[src/rtl/sender_pkg.sv]
// Shared types and sizing for the burst sender arbiter.
package sender_pkg;

  localparam int N_CLIENTS     = 4;
  localparam int BURST_LEN     = 16;
  localparam int START_TIMEOUT = 8;
  localparam int WORD_W        = 16;

  localparam int IDX_W  = $clog2(N_CLIENTS);
  localparam int WCNT_W = $clog2(BURST_LEN);
  localparam int TCNT_W = $clog2(START_TIMEOUT);

  typedef enum logic [1:0] {
    IDLE  = 2'd0,
    START = 2'd1,
    BURST = 2'd2,
    DONE  = 2'd3
  } state_e;

  // Index of the set bit of a one-hot client vector (0 when empty).
  function automatic logic [IDX_W-1:0] onehot_to_idx(input logic [N_CLIENTS-1:0] oh);
    logic [IDX_W-1:0] idx;
    idx = '0;
    for (int i = 0; i < N_CLIENTS; i++) begin
      if (oh[i]) idx = IDX_W'(i);
    end
    return idx;
  endfunction

endpackage

[src/rtl/sender_arbiter_if.sv]
// Client-side and sender-side signals of the arbiter, bundled as one interface.
interface sender_arbiter_if;
  import sender_pkg::*;

  logic [N_CLIENTS-1:0]        ClientReq;
  logic [N_CLIENTS*WORD_W-1:0] ClientData;
  logic [N_CLIENTS-1:0]        Grant;
  logic [N_CLIENTS-1:0]        Next;
  logic                        Transmit;
  logic [WORD_W-1:0]           TxData;
  logic                        Request;
  logic                        Ready;
  logic                        Busy;
  logic                        BurstDone;
  logic                        Error;

  // Environment side: clients plus the sender.
  modport master (
    output ClientReq, ClientData, Request, Ready,
    input  Grant, Next, Transmit, TxData, Busy, BurstDone, Error
  );

  // Arbiter side.
  modport slave (
    input  ClientReq, ClientData, Request, Ready,
    output Grant, Next, Transmit, TxData, Busy, BurstDone, Error
  );

endinterface

[src/rtl/rr_arbiter.sv]
// Combinational round-robin pick: first requester strictly after ptr, wrapping.
module rr_arbiter
  import sender_pkg::*;
(
  input  logic [N_CLIENTS-1:0] req,
  input  logic [IDX_W-1:0]     ptr,
  output logic [N_CLIENTS-1:0] gnt
);

  logic [IDX_W-1:0] idx;
  logic             found;

  // Scan ptr+1 .. ptr+N (mod N); the last candidate is ptr itself.
  always_comb begin
    gnt   = '0;
    found = 1'b0;
    idx   = '0;
    for (int i = 1; i <= N_CLIENTS; i++) begin
      idx = ptr + IDX_W'(i);
      if (!found && req[idx]) begin
        gnt[idx] = 1'b1;
        found    = 1'b1;
      end
    end
  end

endmodule

[src/rtl/sender_arbiter.sv]
// Burst arbiter: hands the sender to one client at a time for a 16-word burst.
//
//  state | meaning
//  IDLE  | no owner; grant the next round-robin requester
//  START | owner chosen, Transmit high, waiting for the sender's Request
//  BURST | sender moving words; each Request falling edge is one word
//  DONE  | single cycle after the last word; BurstDone, pointer updated
module sender_arbiter
  import sender_pkg::*;
(
  input  logic            clk,
  input  logic            Reset_n,
  sender_arbiter_if.slave bus
);

  state_e                state_q, state_d;
  logic [N_CLIENTS-1:0]  grant_q, grant_d;
  logic [N_CLIENTS-1:0]  next_q, next_d;
  logic                  transmit_q, transmit_d;
  logic                  busy_q, busy_d;
  logic                  burst_done_q, burst_done_d;
  logic                  error_q, error_d;
  logic [IDX_W-1:0]      ptr_q, ptr_d;
  logic [TCNT_W-1:0]     tcnt_q, tcnt_d;
  logic [WCNT_W-1:0]     wcnt_q, wcnt_d;
  logic                  req_prev_q, req_prev_d;
  logic [N_CLIENTS-1:0]  rr_gnt;
  logic                  word_done;
  logic [WORD_W-1:0]     tx_data;
  logic                  unused_ready;

  // Ready is observation-only; it never steers the controller.
  assign unused_ready = bus.Ready;

  rr_arbiter u_rr (
    .req (bus.ClientReq),
    .ptr (ptr_q),
    .gnt (rr_gnt)
  );

  assign word_done = req_prev_q & ~bus.Request;

  // State, counters, pointer and registered outputs.
  always_ff @(posedge clk or negedge Reset_n) begin
    if (!Reset_n) begin
      state_q      <= IDLE;
      grant_q      <= '0;
      next_q       <= '0;
      transmit_q   <= 1'b0;
      busy_q       <= 1'b0;
      burst_done_q <= 1'b0;
      error_q      <= 1'b0;
      ptr_q        <= IDX_W'(N_CLIENTS - 1);
      tcnt_q       <= '0;
      wcnt_q       <= '0;
      req_prev_q   <= 1'b0;
    end else begin
      state_q      <= state_d;
      grant_q      <= grant_d;
      next_q       <= next_d;
      transmit_q   <= transmit_d;
      busy_q       <= busy_d;
      burst_done_q <= burst_done_d;
      error_q      <= error_d;
      ptr_q        <= ptr_d;
      tcnt_q       <= tcnt_d;
      wcnt_q       <= wcnt_d;
      req_prev_q   <= req_prev_d;
    end
  end

  // Next-state and output decode; outputs are registered off the next state.
  always_comb begin
    state_d      = state_q;
    grant_d      = grant_q;
    next_d       = '0;
    error_d      = 1'b0;
    ptr_d        = ptr_q;
    tcnt_d       = tcnt_q;
    wcnt_d       = wcnt_q;
    req_prev_d   = bus.Request;

    unique case (state_q)
      IDLE: begin
        if (|bus.ClientReq) begin
          state_d = START;
          grant_d = rr_gnt;
          tcnt_d  = '0;
          wcnt_d  = '0;
        end
      end
      START: begin
        if (bus.Request) begin
          state_d = BURST;
        end else if (tcnt_q == TCNT_W'(START_TIMEOUT - 1)) begin
          // Sender never answered: give up without charging the client a turn.
          state_d = IDLE;
          grant_d = '0;
          error_d = 1'b1;
        end else begin
          tcnt_d = tcnt_q + 1'b1;
        end
      end
      BURST: begin
        if (word_done) begin
          next_d = grant_q;
          if (wcnt_q == WCNT_W'(BURST_LEN - 1)) begin
            state_d = DONE;
            grant_d = '0;
            ptr_d   = onehot_to_idx(grant_q);
          end else begin
            wcnt_d = wcnt_q + 1'b1;
          end
        end
      end
      DONE: begin
        state_d = IDLE;
      end
      default: begin
        state_d = IDLE;
        grant_d = '0;
      end
    endcase

    transmit_d   = (state_d == START);
    busy_d       = (state_d == START) || (state_d == BURST);
    burst_done_d = (state_d == DONE);
  end

  // Word mux toward the sender; zero when nobody owns it.
  always_comb begin
    tx_data = '0;
    for (int i = 0; i < N_CLIENTS; i++) begin
      if (grant_q[i]) tx_data = bus.ClientData[i*WORD_W +: WORD_W];
    end
  end

  assign bus.Grant     = grant_q;
  assign bus.Next      = next_q;
  assign bus.Transmit  = transmit_q;
  assign bus.TxData    = tx_data;
  assign bus.Busy      = busy_q;
  assign bus.BurstDone = burst_done_q;
  assign bus.Error     = error_q;

endmodule

[src/flat_wrapper.sv]
// flat-port wrapper written by rule: the top's interface ports become plain ports
module sender_arbiter_flat import sender_pkg::*;
  (clk, Reset_n, bus_ClientReq, bus_ClientData, bus_Request, bus_Ready, bus_Grant, bus_Next, bus_Transmit, bus_TxData, bus_Busy, bus_BurstDone, bus_Error);
  sender_arbiter_if bus_i ();
  input  logic clk;
  input  logic Reset_n;
  input wire logic [$bits(bus_i.ClientReq)-1:0] bus_ClientReq;
  input wire logic [$bits(bus_i.ClientData)-1:0] bus_ClientData;
  input wire logic [$bits(bus_i.Request)-1:0] bus_Request;
  input wire logic [$bits(bus_i.Ready)-1:0] bus_Ready;
  output wire logic [$bits(bus_i.Grant)-1:0] bus_Grant;
  output wire logic [$bits(bus_i.Next)-1:0] bus_Next;
  output wire logic [$bits(bus_i.Transmit)-1:0] bus_Transmit;
  output wire logic [$bits(bus_i.TxData)-1:0] bus_TxData;
  output wire logic [$bits(bus_i.Busy)-1:0] bus_Busy;
  output wire logic [$bits(bus_i.BurstDone)-1:0] bus_BurstDone;
  output wire logic [$bits(bus_i.Error)-1:0] bus_Error;
  assign bus_i.ClientReq = bus_ClientReq;
  assign bus_i.ClientData = bus_ClientData;
  assign bus_i.Request = bus_Request;
  assign bus_i.Ready = bus_Ready;
  assign bus_Grant = bus_i.Grant;
  assign bus_Next = bus_i.Next;
  assign bus_Transmit = bus_i.Transmit;
  assign bus_TxData = bus_i.TxData;
  assign bus_Busy = bus_i.Busy;
  assign bus_BurstDone = bus_i.BurstDone;
  assign bus_Error = bus_i.Error;
  sender_arbiter u_core (.clk(clk), .Reset_n(Reset_n), .bus(bus_i));
endmodule
[config.mk]
export PLATFORM = asap7
export DESIGN_NAME = sender_arbiter_flat
export DESIGN_NICKNAME = d
export VERILOG_FILES = /design/src/rtl/sender_pkg.sv /design/src/rtl/sender_arbiter_if.sv /design/src/rtl/rr_arbiter.sv /design/src/rtl/sender_arbiter.sv /design/src/flat_wrapper.sv
export SDC_FILE = /design/constraint.sdc
export NUM_CORES = 1
export LEC_CHECK = 0
export ABC_AREA = 1
export BUFFER_PORTS_ARGS = -buffer_cell BUFx2_ASAP7_75t_R
export CAP_MARGIN = 20
export CELL_PAD_IN_SITES_DETAIL_PLACEMENT = 1
export CELL_PAD_IN_SITES_GLOBAL_PLACEMENT = 1
export CORE_AREA = 1 1 7.3 13.7
export CORNER = BC
export DETAILED_ROUTE_END_ITERATION = 12
export DIE_AREA = 0 0 8.3 14.7
export PLACE_DENSITY_LB_ADDON = 0.1
export SETUP_SLACK_MARGIN = 30.0
export SLEW_MARGIN = 20
export SYNTH_ARGS = -nofsm -noshare
export SYNTH_HDL_FRONTEND = slang
export SYNTH_SLANG_ARGS = --single-unit
export TNS_END_PERCENT = 5
[constraint.sdc]
# times in ps, capacitances in fF
create_clock -name clk -period 291 [get_ports clk]
set_clock_uncertainty 5 [all_clocks]
set_input_delay 0 -clock clk [delete_from_list [all_inputs] [get_ports clk]]
set_output_delay 0 -clock clk [all_outputs]
set_load 10 [all_outputs]
==> metrics.txt, run 1 <==
status finished clean; reg2reg start u_core.ptr_q[1]$_DFFE_PN1P_; Syn Area/Cell 0.132 um2; First-pass DRT Iterations 2; Ant. Diodes 0; CTS tree built; boundary pin count 100; max-slew violations 0; All-Layer GR Usage 7.92%; via count 2,537; Hold WC Path Type in -> reg; PwrDens 22,200 mW/mm2; final worst slack 61.3 ps; ys async rst share 100%; ANT nets after route 0; maxcap violations 0; CP max-delay cell DFFASRHQNx1; Tightest Pin Transition 97.3 ps; Residual DRC 0; min Tclk post-route 230 ps; number of buffers and inverters on the critical path 0; WL final 790 um; Post-Layout Cell Count 457; Layout Area Growth over Synthesis 35.9%; core area 77.8 um2; share of the synthesized area in the top cell type 29.2%; R2R depth 7; CP dominant cell by count NOR3x1; HP Start bus_ClientReq[3]; CP Depth 7; first-pass GRT wire length 1230 um; WP data required 314 ps; Setup TNS Final 0 ps; chip height 14.7 um; number of nets in the layout 438; DP Worst Slack 63.5 ps; flop2flop setup slack 61 ps; Layout fillers 628; M4 usage 2.18%; Rows 46; critical path class reg -> reg; dpl hpwl 672 um; Yosys reg bits 24; CTS buffer count 3; FF+latch area 9.10 um2; most numerous cell in the Yosys netlist AO22x1; Crit path max-delay family simple AND/OR/NAND/NOR gates; max incr delay on CP 81 ps; area leader, netlist DFFASRHQNx1; fmax 4350 MHz; drt wl/cell 1.73 um; Util after Layout 54.5%; area of the multi-input gates 19.3 um2; clk slew on worst S/H paths 18 ps; CP Capture Type flip-flop; Remaining Overflow, GRT 0; clock buffer depth 2; Worst Setup Start Kind flip-flop; count of different cell masters after synthesis 30; # setup viols final 0; DRT iter0 DRCs 8; Reg-to-Reg End u_core.bus.Grant[1]$_DFFE_PN0P_; cts repair resizes 0; RSZ-0062 raised after global routing false; worst-path cell chain NAND3x1, NAND2x1, NOR2x2, NAND2x2, NOR3x1, NOR3x1, OAI21x1; clock sink count 24; top cells by count, synth 32 x AO22x1, 28 x INVx1, 26 x NAND2x1; clock root buffer BUFx4; CTS Hold Bufs 10; WHS Endpoint u_core.bus.Grant[3]$_DFFE_PN0P_; die area 122 um2; max_slew headroom 69.6%; fraction of layout cells with a size suffix above 1 40.3%; largest net degree at the start of global routing 25; hold slack 0.950 ps; Syn Inst Count 237; Clk Latency, worst-skew pair 41 ps; PortBufs 98; placed cells 443; CTS H-tree depth 1; via count of the first global-routing pass 2,635; hold path cells 5; Synth Cell Area 31.2 um2; M3 GRT Util 19.1%; synth top area cells DFFASRHQNx1 29%, AO22x1 13%, OAI21x1 7.9%, NAND2x1 7.3%, NOR3x1 6.2%; Post-CTS Setup Bufs 0; crit share post-route 78.9%; Initial Util 40.1%; width of the die 8.30 um; post-synthesis sequential area ratio 29.2%; CP Max Fanout 9; Final Hold Viols 0; synth warn 1; leakage power 20.9 nW; Peak VDD IR 3320 uV; busiest layer in global routing M3; GP Congestion 0.533; M2 usage in global routing 13.7%; Post-synth top flop DFFASRHQNx1; DR vias/cell 5.55; crit path DAT 252 ps
-- where the power goes --
group | internal (mW) | leakage [nW] | switching, mW
logic | 0.230 | 18.1 | 0.472
clock network | 0.0268 | 0.277 | 0.0393
registers | 0.137 | 2.54 | 0.0362
total | 0.394 | 20.9 | 0.547
-- cell families after synthesis --
group | share of synthesized area [%]
AND/OR/NAND/NOR | 30.0
AO/OA/AOI/OAI | 29.9
buffers and inverters | 8.79
other | 0.140
flip-flops | 29.2
XOR/XNOR | 2.06
-- routing by layer --
metal | wire (um) | part of all wire, % | vias to the layer above
M7 | 0 | 0 | -
M6 | 0 | 0 | 0
M5 | 62 | 7.8 | 0
M4 | 63 | 8.0 | 60
M3 | 425 | 54 | 119
M2 | 238 | 30 | 1321
M1 | - | - | 1037
-- worst register-to-register path, stage by stage (launching register included) --
cell and delay (ps):
DFFASRHQNx1 81, NAND3x1 42, NAND2x1 16, NOR2x2 13, NAND2x2 19, NOR3x1 17, NOR3x1 15, OAI21x1 10
-- area by class of cell --
class	count	area share, %
Multi-Input combinational cell	168	45.5
Sequential cell	24	21.5
Timing Repair Buffer	112	19.4
Tap cell	92	6.33
Inverter	33	3.92
Tie cell	24	2.48
Clock buffer	3	0.722
Clock inverter	1	0.172
-- stage by stage --
step | total power, mW | cell area (um2)
final | 0.941 | 42.4
after global routing | 0.974 | 42.4
after CTS | 0.949 | 42.4
after detailed placement | 0.881 | 41.3
after global placement | 0.877 | 41.3
after floorplan | 0.750 | 32.2
-- worst max path at each step --
stage | from | endpoint | slack, ps
floorplan | u_core.state_q[0]$_DFF_PN0_ | u_core.tcnt_q[2]$_DFFE_PN0P_ | 95
global placement | u_core.ptr_q[1]$_DFFE_PN1P_ | u_core.bus.Grant[2]$_DFFE_PN0P_ | 66
detailed placement | u_core.ptr_q[1]$_DFFE_PN1P_ | u_core.bus.Grant[2]$_DFFE_PN0P_ | 64
CTS | u_core.ptr_q[1]$_DFFE_PN1P_ | u_core.bus.Grant[2]$_DFFE_PN0P_ | 62
global route | u_core.ptr_q[1]$_DFFE_PN1P_ | u_core.bus.Grant[2]$_DFFE_PN0P_ | 53
finish | u_core.ptr_q[1]$_DFFE_PN1P_ | u_core.bus.Grant[1]$_DFFE_PN0P_ | 61
-- cells in the final DEF, fill, tap and decap left out, types with 2 or more instances in the layout --
master / netlist / routed
AND2x2: 5 / 5
AND3x1: 4 / 4
AO21x1: 21 / 21
AO22x1: 32 / 32
AOI21x1: 3 / 3
BUFx2: 8 / 108
BUFx3: 1 / 4
BUFx4: 0 / 3
DFFASRHQNx1: 24 / 24
INVx1: 28 / 28
INVx3: 1 / 2
INVx4: 3 / 3
NAND2x1: 26 / 26
NAND2x2: 6 / 6
NAND3x1: 5 / 5
NOR2x1: 15 / 15
NOR2x2: 7 / 7
NOR3x1: 12 / 12
OA21x2: 2 / 2
OAI21x1: 21 / 21
TIEHIx1: 1 / 24
XOR2x2: 3 / 3
-- registers in the layout, indices dropped and copies added, names as in the netlist --
signal	count
u_core.bus.BurstDone	1
u_core.tcnt_q	3
u_core.bus.Grant	4
u_core.wcnt_q	4
u_core.bus.Busy	1
u_core.state_q	2
u_core.bus.Next	4
u_core.bus.Error	1
u_core.req_prev_q	1
u_core.ptr_q	2
u_core.bus.Transmit	1
No activity file was read; power rests on OpenSTA's default activity.
==> run 2, diff against run 1 <==
--- a/config.mk
+++ b/config.mk
@@ -10,10 +10,10 @@
 export CAP_MARGIN = 20
 export CELL_PAD_IN_SITES_DETAIL_PLACEMENT = 1
 export CELL_PAD_IN_SITES_GLOBAL_PLACEMENT = 1
-export CORE_AREA = 1 1 7.3 13.7
+export CORE_AREA = 1 1 7.6 14.2
 export CORNER = BC
 export DETAILED_ROUTE_END_ITERATION = 12
-export DIE_AREA = 0 0 8.3 14.7
+export DIE_AREA = 0 0 8.6 15.2
 export PLACE_DENSITY_LB_ADDON = 0.1
 export SETUP_SLACK_MARGIN = 30.0
 export SLEW_MARGIN = 20
==> constraint.sdc (replaced) <==
# times in ps, capacitances in fF
create_clock -name clk -period 240 [get_ports clk]
set_clock_uncertainty 5 [all_clocks]
set_input_delay 0 -clock clk [delete_from_list [all_inputs] [get_ports clk]]
set_output_delay 0 -clock clk [all_outputs]
set_load 10 [all_outputs]
==> run 2 against run 1 <==
The run now ends with negative hold slack unresolved. Sequential power grew 18%. Via count up 1.7%. Combinational power is 25% higher. Count of clock-buffer cells in the layout unchanged. Total power rose by 24%. Final cell count is 1.3% higher. Wire length increased by 6.7%. Critical path depth decreased by 2. Worst setup slack got worse by 28 ps. Hold slack got worse by 1.3 ps. Critical endpoint is now bus_TxData[4]. Largest cell class unchanged.
==> metrics.txt, run 2 (synthesized netlist as in run 1, its figures left out) <==
M4 wirelength from detailed routing 56 um (was 63 um); chip height 15.2 um (was 14.7 um); Setup TNS Final 0 ps (unchanged); Layout fillers 655 (was 628); Remaining Overflow, GRT 0 (unchanged); M3 WL 464 um (was 425 um); maxcap violations 0 (unchanged); hold slack -0.389 ps (was 0.950 ps); CP Max Fanout 17 (was 9); Tightest Pin Transition 77.6 ps (was 97.3 ps); max_slew headroom 75.7% (was 69.6%); WL final 843 um (was 790 um); RSZ-0062 raised after global routing true (was false); drt wl/cell 1.82 um (was 1.73 um); core area 84.7 um2 (was 77.8 um2); number of nets in the layout 440 (was 438); PwrDens 27,100 mW/mm2 (was 22,200 mW/mm2); First-pass DRT Iterations 4 (was 2); DR vias/cell 5.57 (was 5.55); placed cells 447 (was 443); ANT nets after route 0 (unchanged); largest net degree at the start of global routing 25 (unchanged); width of the die 8.60 um (was 8.30 um); CTS H-tree depth 1 (unchanged); most frequent cells in the layout 108 x BUFx2, 32 x AO22x1, 27 x INVx1, 26 x NAND2x1 (was 108 x BUFx2, 32 x AO22x1, 28 x INVx1, 26 x NAND2x1); failing checks negative hold slack; WP data required 235 ps (was 314 ps); Worst Setup Start Kind flip-flop (unchanged); max incr delay on CP 50 ps (was 81 ps); boundary pin count 100 (unchanged); clock sink count 24 (unchanged); Layout Area Growth over Synthesis 37.5% (was 35.9%); commonest non-fill, non-tap cell in the layout BUFx2 (unchanged); clock buffer depth 2 (unchanged); # setup viols final 0 (unchanged); DRT iter0 DRCs 27 (was 8); status complete, but fails checks (was finished clean); die area 131 um2 (was 122 um2); critical path class reg -> out (was reg -> reg); CTS tree built (unchanged); max-slew violations 0 (unchanged); PortBufs 98 (unchanged); CP max-delay cell DFFASRHQNx1 (unchanged); crit path DAT 202 ps (was 252 ps); clk slew on worst S/H paths 20 ps (was 18 ps); fraction of layout cells with a size suffix above 1 41.1% (was 40.3%); CTS buffer count 3 (unchanged); Final Hold Viols 1 (was 0); All-Layer GR Usage 7.82% (was 7.92%); CP Capture Type primary output (was flip-flop); fmax 4830 MHz; Ant. Diodes 0 (unchanged); Rows 48 (was 46); Pwr Total 1.16 mW (was 0.941 mW); Initial Util 36.8% (was 40.1%); Hold WC Path Type in -> reg (unchanged); clock root buffer BUFx4 (unchanged); min Tclk post-route 207 ps; via count 2,580 (was 2,537); first-pass GRT wire length 1310 um (was 1230 um); Post-Layout Cell Count 463 (was 457); M2 Wirelength 255 um (was 238 um); worst-path cell chain INVx1, NOR2x2, AO22x1, AO21x1, BUFx2 (was NAND3x1, NAND2x1, NOR2x2, NAND2x2, NOR3x1, NOR3x1, OAI21x1); dpl hpwl 692 um (was 672 um); Clk Latency, worst-skew pair 40 ps (was 41 ps); GP Congestion 0.528 (was 0.533); leakage power 21.2 nW (was 20.9 nW); Residual DRC 0 (unchanged); crit share post-route 86.2%; via count of the first global-routing pass 2,662 (was 2,635); Peak VDD IR 4890 uV (was 3320 uV)
run 2: stage by stage:
stage	instance area [um2]	util [%]	setup slack (ps)	hold slack [ps]
floorplan	32.2	-	43.5	-30.8
global placement	41.4	48.9	34.1	0.198
detailed placement	41.4	48.9	33.2	0.398
CTS	42.6	50.3	29.1	0.256
global route	42.9	50.7	27.1	2.38
finish	42.9	50.7	33.1	-0.389
run 2: area by class of cell:
class / count / area (um2) / area share [%]
multi-input combinational: 169 / 19.5 / 45.4
sequential: 24 / 9.10 / 21.2
timing repair buffer: 113 / 8.40 / 19.6
tap: 96 / 2.80 / 6.53
inverter: 33 / 1.68 / 3.91
tie: 24 / 1.05 / 2.45
clock buffer: 3 / 0.306 / 0.714
clock inverter: 1 / 0.0729 / 0.170
run 2: power by group:
group | leakage, nW | internal [mW] | switching [mW]
Sequential | 2.54 | 0.166 | 0.0388
Clock | 0.277 | 0.0325 | 0.0481
Combinational | 18.4 | 0.288 | 0.589
Total | 21.2 | 0.486 | 0.676
run 2: what timing repair did:
item                       CTS  global route
hold endpoints to repair    33             0
hold buffers                10             0
pin swaps                    0             1
gates resized for setup      2             2
gates cloned                 0             1
setup endpoints to repair   16            24
setup buffers                0             1
run 2: metal layers:
layer  vias up  global-route usage, %  share of wire [%]
M7           -                      0                  0
M6           0                      0                  0
M5           0                   3.46                7.9
M4          57                   1.82                6.6
M3         148                   18.7                 55
M2        1331                   13.6                 30
M1        1044                      -                  -
run 2: path summary, 6_finish.rpt:
check                                                        to  slack (ps)  cells after the start                       startpoint
worst min register to register     u_core.wcnt_q[2]$_DFFE_PN0P_          38                      1     u_core.wcnt_q[2]$_DFFE_PN0P_
worst min-delay path            u_core.bus.Grant[3]$_DFFE_PN0P_        -0.4                      5                 bus_ClientReq[3]
worst max-delay path                              bus_TxData[4]          33                      5  u_core.bus.Grant[2]$_DFFE_PN0P_
max in group asynchronous           u_core.ptr_q[1]$_DFFE_PN1P_         181                      5                          Reset_n
worst max register to register  u_core.bus.Grant[1]$_DFFE_PN0P_          36                      9      u_core.ptr_q[0]$_DFFE_PN1P_
min in group asynchronous         u_core.bus.Transmit$_DFF_PN0_           9                      5                          Reset_n
run 2: worst max-delay path, delay by kind of cell, from the launching register on:
kind	cells	cell delay (ps)
flip-flops	1	50
AND/OR/NAND/NOR	1	23
AO/OA/AOI/OAI	2	43
buffers and inverters	2	43
==> run 3, diff against run 2 <==
--- a/config.mk
+++ b/config.mk
@@ -14,6 +14,7 @@
 export CORNER = BC
 export DETAILED_ROUTE_END_ITERATION = 12
 export DIE_AREA = 0 0 8.6 15.2
+export HOLD_SLACK_MARGIN = 15.0
 export PLACE_DENSITY_LB_ADDON = 0.1
 export SETUP_SLACK_MARGIN = 30.0
 export SLEW_MARGIN = 20
==> run 3 against run 2 <==
Die area unchanged. Wire length rose by 0.83%. Critical path depth stayed put. The flow now finishes without violations. First-iteration DRC count rose by 11%. Count of clock-buffer cells in the layout is the same. Combinational power about the same. Maximum frequency fell by 0.16%. Register-to-register slack got worse by 3 ps. Worst setup slack lost 0.34 ps. Hold slack better by 16 ps. Largest power group unchanged. Sequential share of layout area shrank 0.31 points. Clock power about the same.
==> metrics.txt, run 3 (synthesized netlist as in run 1, its figures left out) <==
status finished clean (was complete, but fails checks); Comb power frac 75.5% (about the same); Placed Instance Area 41.4 um2 (unchanged); die area 131 um2 (unchanged); Remaining Overflow, GRT 0 (unchanged); All-Layer GR Usage 7.87% (was 7.82%); R2R depth 9 (unchanged); fraction of layout cells with a size suffix above 1 42.6% (was 41.1%); Layout fillers 658 (was 655); worst-path cell chain INVx1, NOR2x2, AO22x1, AO21x1, BUFx2 (unchanged); crit share post-route 86.3% (was 86.2%); width of the die 8.60 um (unchanged); via count of the first global-routing pass 2,718 (was 2,662); placed cells 447 (unchanged); hold slack 15.3 ps (was -0.389 ps); CTS buffer count 3 (unchanged); min Tclk post-route 207 ps (about the same); Tightest Pin Transition 79.0 ps (was 77.6 ps); Post-Layout Cell Count 472 (was 463); commonest non-fill, non-tap cell in the layout BUFx2 (unchanged); fmax 4830 MHz (about the same); internal power 0.488 mW (was 0.486 mW); Rows 48 (unchanged); Switching Share 58.1% (was 58.2%); max incr delay on CP 50 ps (about the same); Layout Area Growth over Synthesis 39.5% (was 37.5%); CP max-delay cell DFFASRHQNx1 (unchanged); hold path cells 7 (was 5); PortBufs 98 (unchanged); FF+latch area 9.10 um2 (unchanged); ANT nets after route 0 (unchanged); critical path class reg -> out (unchanged); leakage power 21.6 nW (was 21.2 nW); CP Capture Type primary output (unchanged); max_slew headroom 75.3% (was 75.7%); WL final 850 um (was 843 um); Final Hold Viols 0 (was 1); clock sink count 24 (unchanged); crit path DAT 202 ps (about the same); clock buffer depth 2 (unchanged); GP Congestion 0.528 (unchanged); Peak VDD IR 4890 uV (about the same); Hold WC Path Type in -> reg (unchanged); power share of the clock group 6.9% (about the same); first-pass GRT wire length 1320 um (was 1310 um); clk slew on worst S/H paths 20 ps (about the same); area of the multi-input gates 19.5 um2 (unchanged); CTS tree built (unchanged); CTS H-tree depth 1 (unchanged); chip height 15.2 um (unchanged); Residual DRC 0 (unchanged); Initial Util 36.8% (unchanged); RSZ-0062 raised after global routing true (unchanged); sw power 0.677 mW (was 0.676 mW); Worst Setup Start Kind flip-flop (unchanged); DRT iter0 DRCs 30 (was 27); Ant. Diodes 0 (unchanged); # setup viols final 0 (unchanged); most frequent cells in the layout 117 x BUFx2, 32 x AO22x1, 27 x INVx1, 26 x NAND2x1 (was 108 x BUFx2, 32 x AO22x1, 27 x INVx1, 26 x NAND2x1); max-slew violations 0 (unchanged); Setup TNS Final 0 ps (unchanged); DR vias/cell 5.60 (was 5.57); maxcap violations 0 (unchanged); dpl hpwl 692 um (unchanged); core area 84.7 um2 (unchanged); number of nets in the layout 449 (was 440); First-pass DRT Iterations 4 (unchanged); Clk Latency, worst-skew pair 41 ps (was 40 ps); Flop pwr share 17.6% (about the same); Post-Layout Inst Area 43.5 um2 (was 42.9 um2); clock root buffer BUFx4 (unchanged); boundary pin count 100 (unchanged); drt wl/cell 1.80 um (was 1.82 um); CP Max Fanout 17 (unchanged); via count 2,642 (was 2,580); WP data required 235 ps (about the same); PwrDens 26,800 mW/mm2 (was 27,100 mW/mm2); largest net degree at the start of global routing 25 (unchanged)
run 3: worst max-delay path: cells and delay by family (launching register included):
kind / cells / cell delay, ps
AO/OA/AOI/OAI: 2 / 43
buffers and inverters: 2 / 43
flip-flops: 1 / 50
AND/OR/NAND/NOR: 1 / 23
run 3: power by group through the flow:
| stage | clock network, mW | logic [mW] | registers, mW |
|---|---|---|---|
| 2_1_floorplan | 0 | 0.704 | 0.206 |
| 3_3_place_gp | 0 | 0.857 | 0.210 |
| 3_5_place_dp | 0 | 0.862 | 0.211 |
| 4_1_cts | 0.0820 | 0.869 | 0.208 |
| 5_1_grt | 0.0858 | 0.913 | 0.207 |
| 6_report | 0.0807 | 0.880 | 0.205 |
run 3: through the flow:
step                setup WS (ps)  power, mW  utilization (%)
floorplan                    43.5      0.910                -
global placement             34.1       1.07             48.9
detailed placement           33.2       1.07             48.9
CTS                          29.1       1.16             51.0
global route                 25.0       1.21             51.4
finish                       32.8       1.17             51.4
run 3: worst paths after layout:
check,to,startpoint,slack [ps]
max,bus_TxData[4],u_core.bus.Grant[2]$_DFFE_PN0P_,33
min,u_core.bus.Grant[0]$_DFFE_PN0P_,bus_ClientReq[0],15
max reg2reg,u_core.bus.Grant[1]$_DFFE_PN0P_,u_core.ptr_q[0]$_DFFE_PN1P_,33
min reg2reg,u_core.wcnt_q[2]$_DFFE_PN0P_,u_core.wcnt_q[2]$_DFFE_PN0P_,38
max in group asynchronous,u_core.ptr_q[0]$_DFFE_PN1P_,Reset_n,169
min in group asynchronous,u_core.bus.Error$_DFF_PN0_,Reset_n,20
run 3: layout make-up:
cell class	count	share of cell area [%]
clock inverter	1	0.168
timing repair buffer	122	20.7
multi-input combinational	169	44.8
clock buffer	3	0.704
inverter	33	3.85
tap	96	6.43
tie	24	2.41
sequential	24	20.9
run 3: layer usage:
layer  part of all wire, %  GRT usage [%]  up-vias  wire, um
M7                       0              0        -         0
M6                       0              0        0         0
M5                     7.6           3.37        0        65
M4                     6.7           1.79       57        57
M3                      55           18.9      152       469
M2                      30           13.7     1371       257
M1                       -              -     1062         -
run 3: what timing repair did:
action / in CTS / in global routing
endpoints found under the hold margin: 45 / 0
gates resized for setup: 2 / 1
pin swaps: 0 / 1
gates cloned: 0 / 1
hold buffers: 19 / 0
setup buffers: 0 / 1
endpoints found under the setup margin: 16 / 24
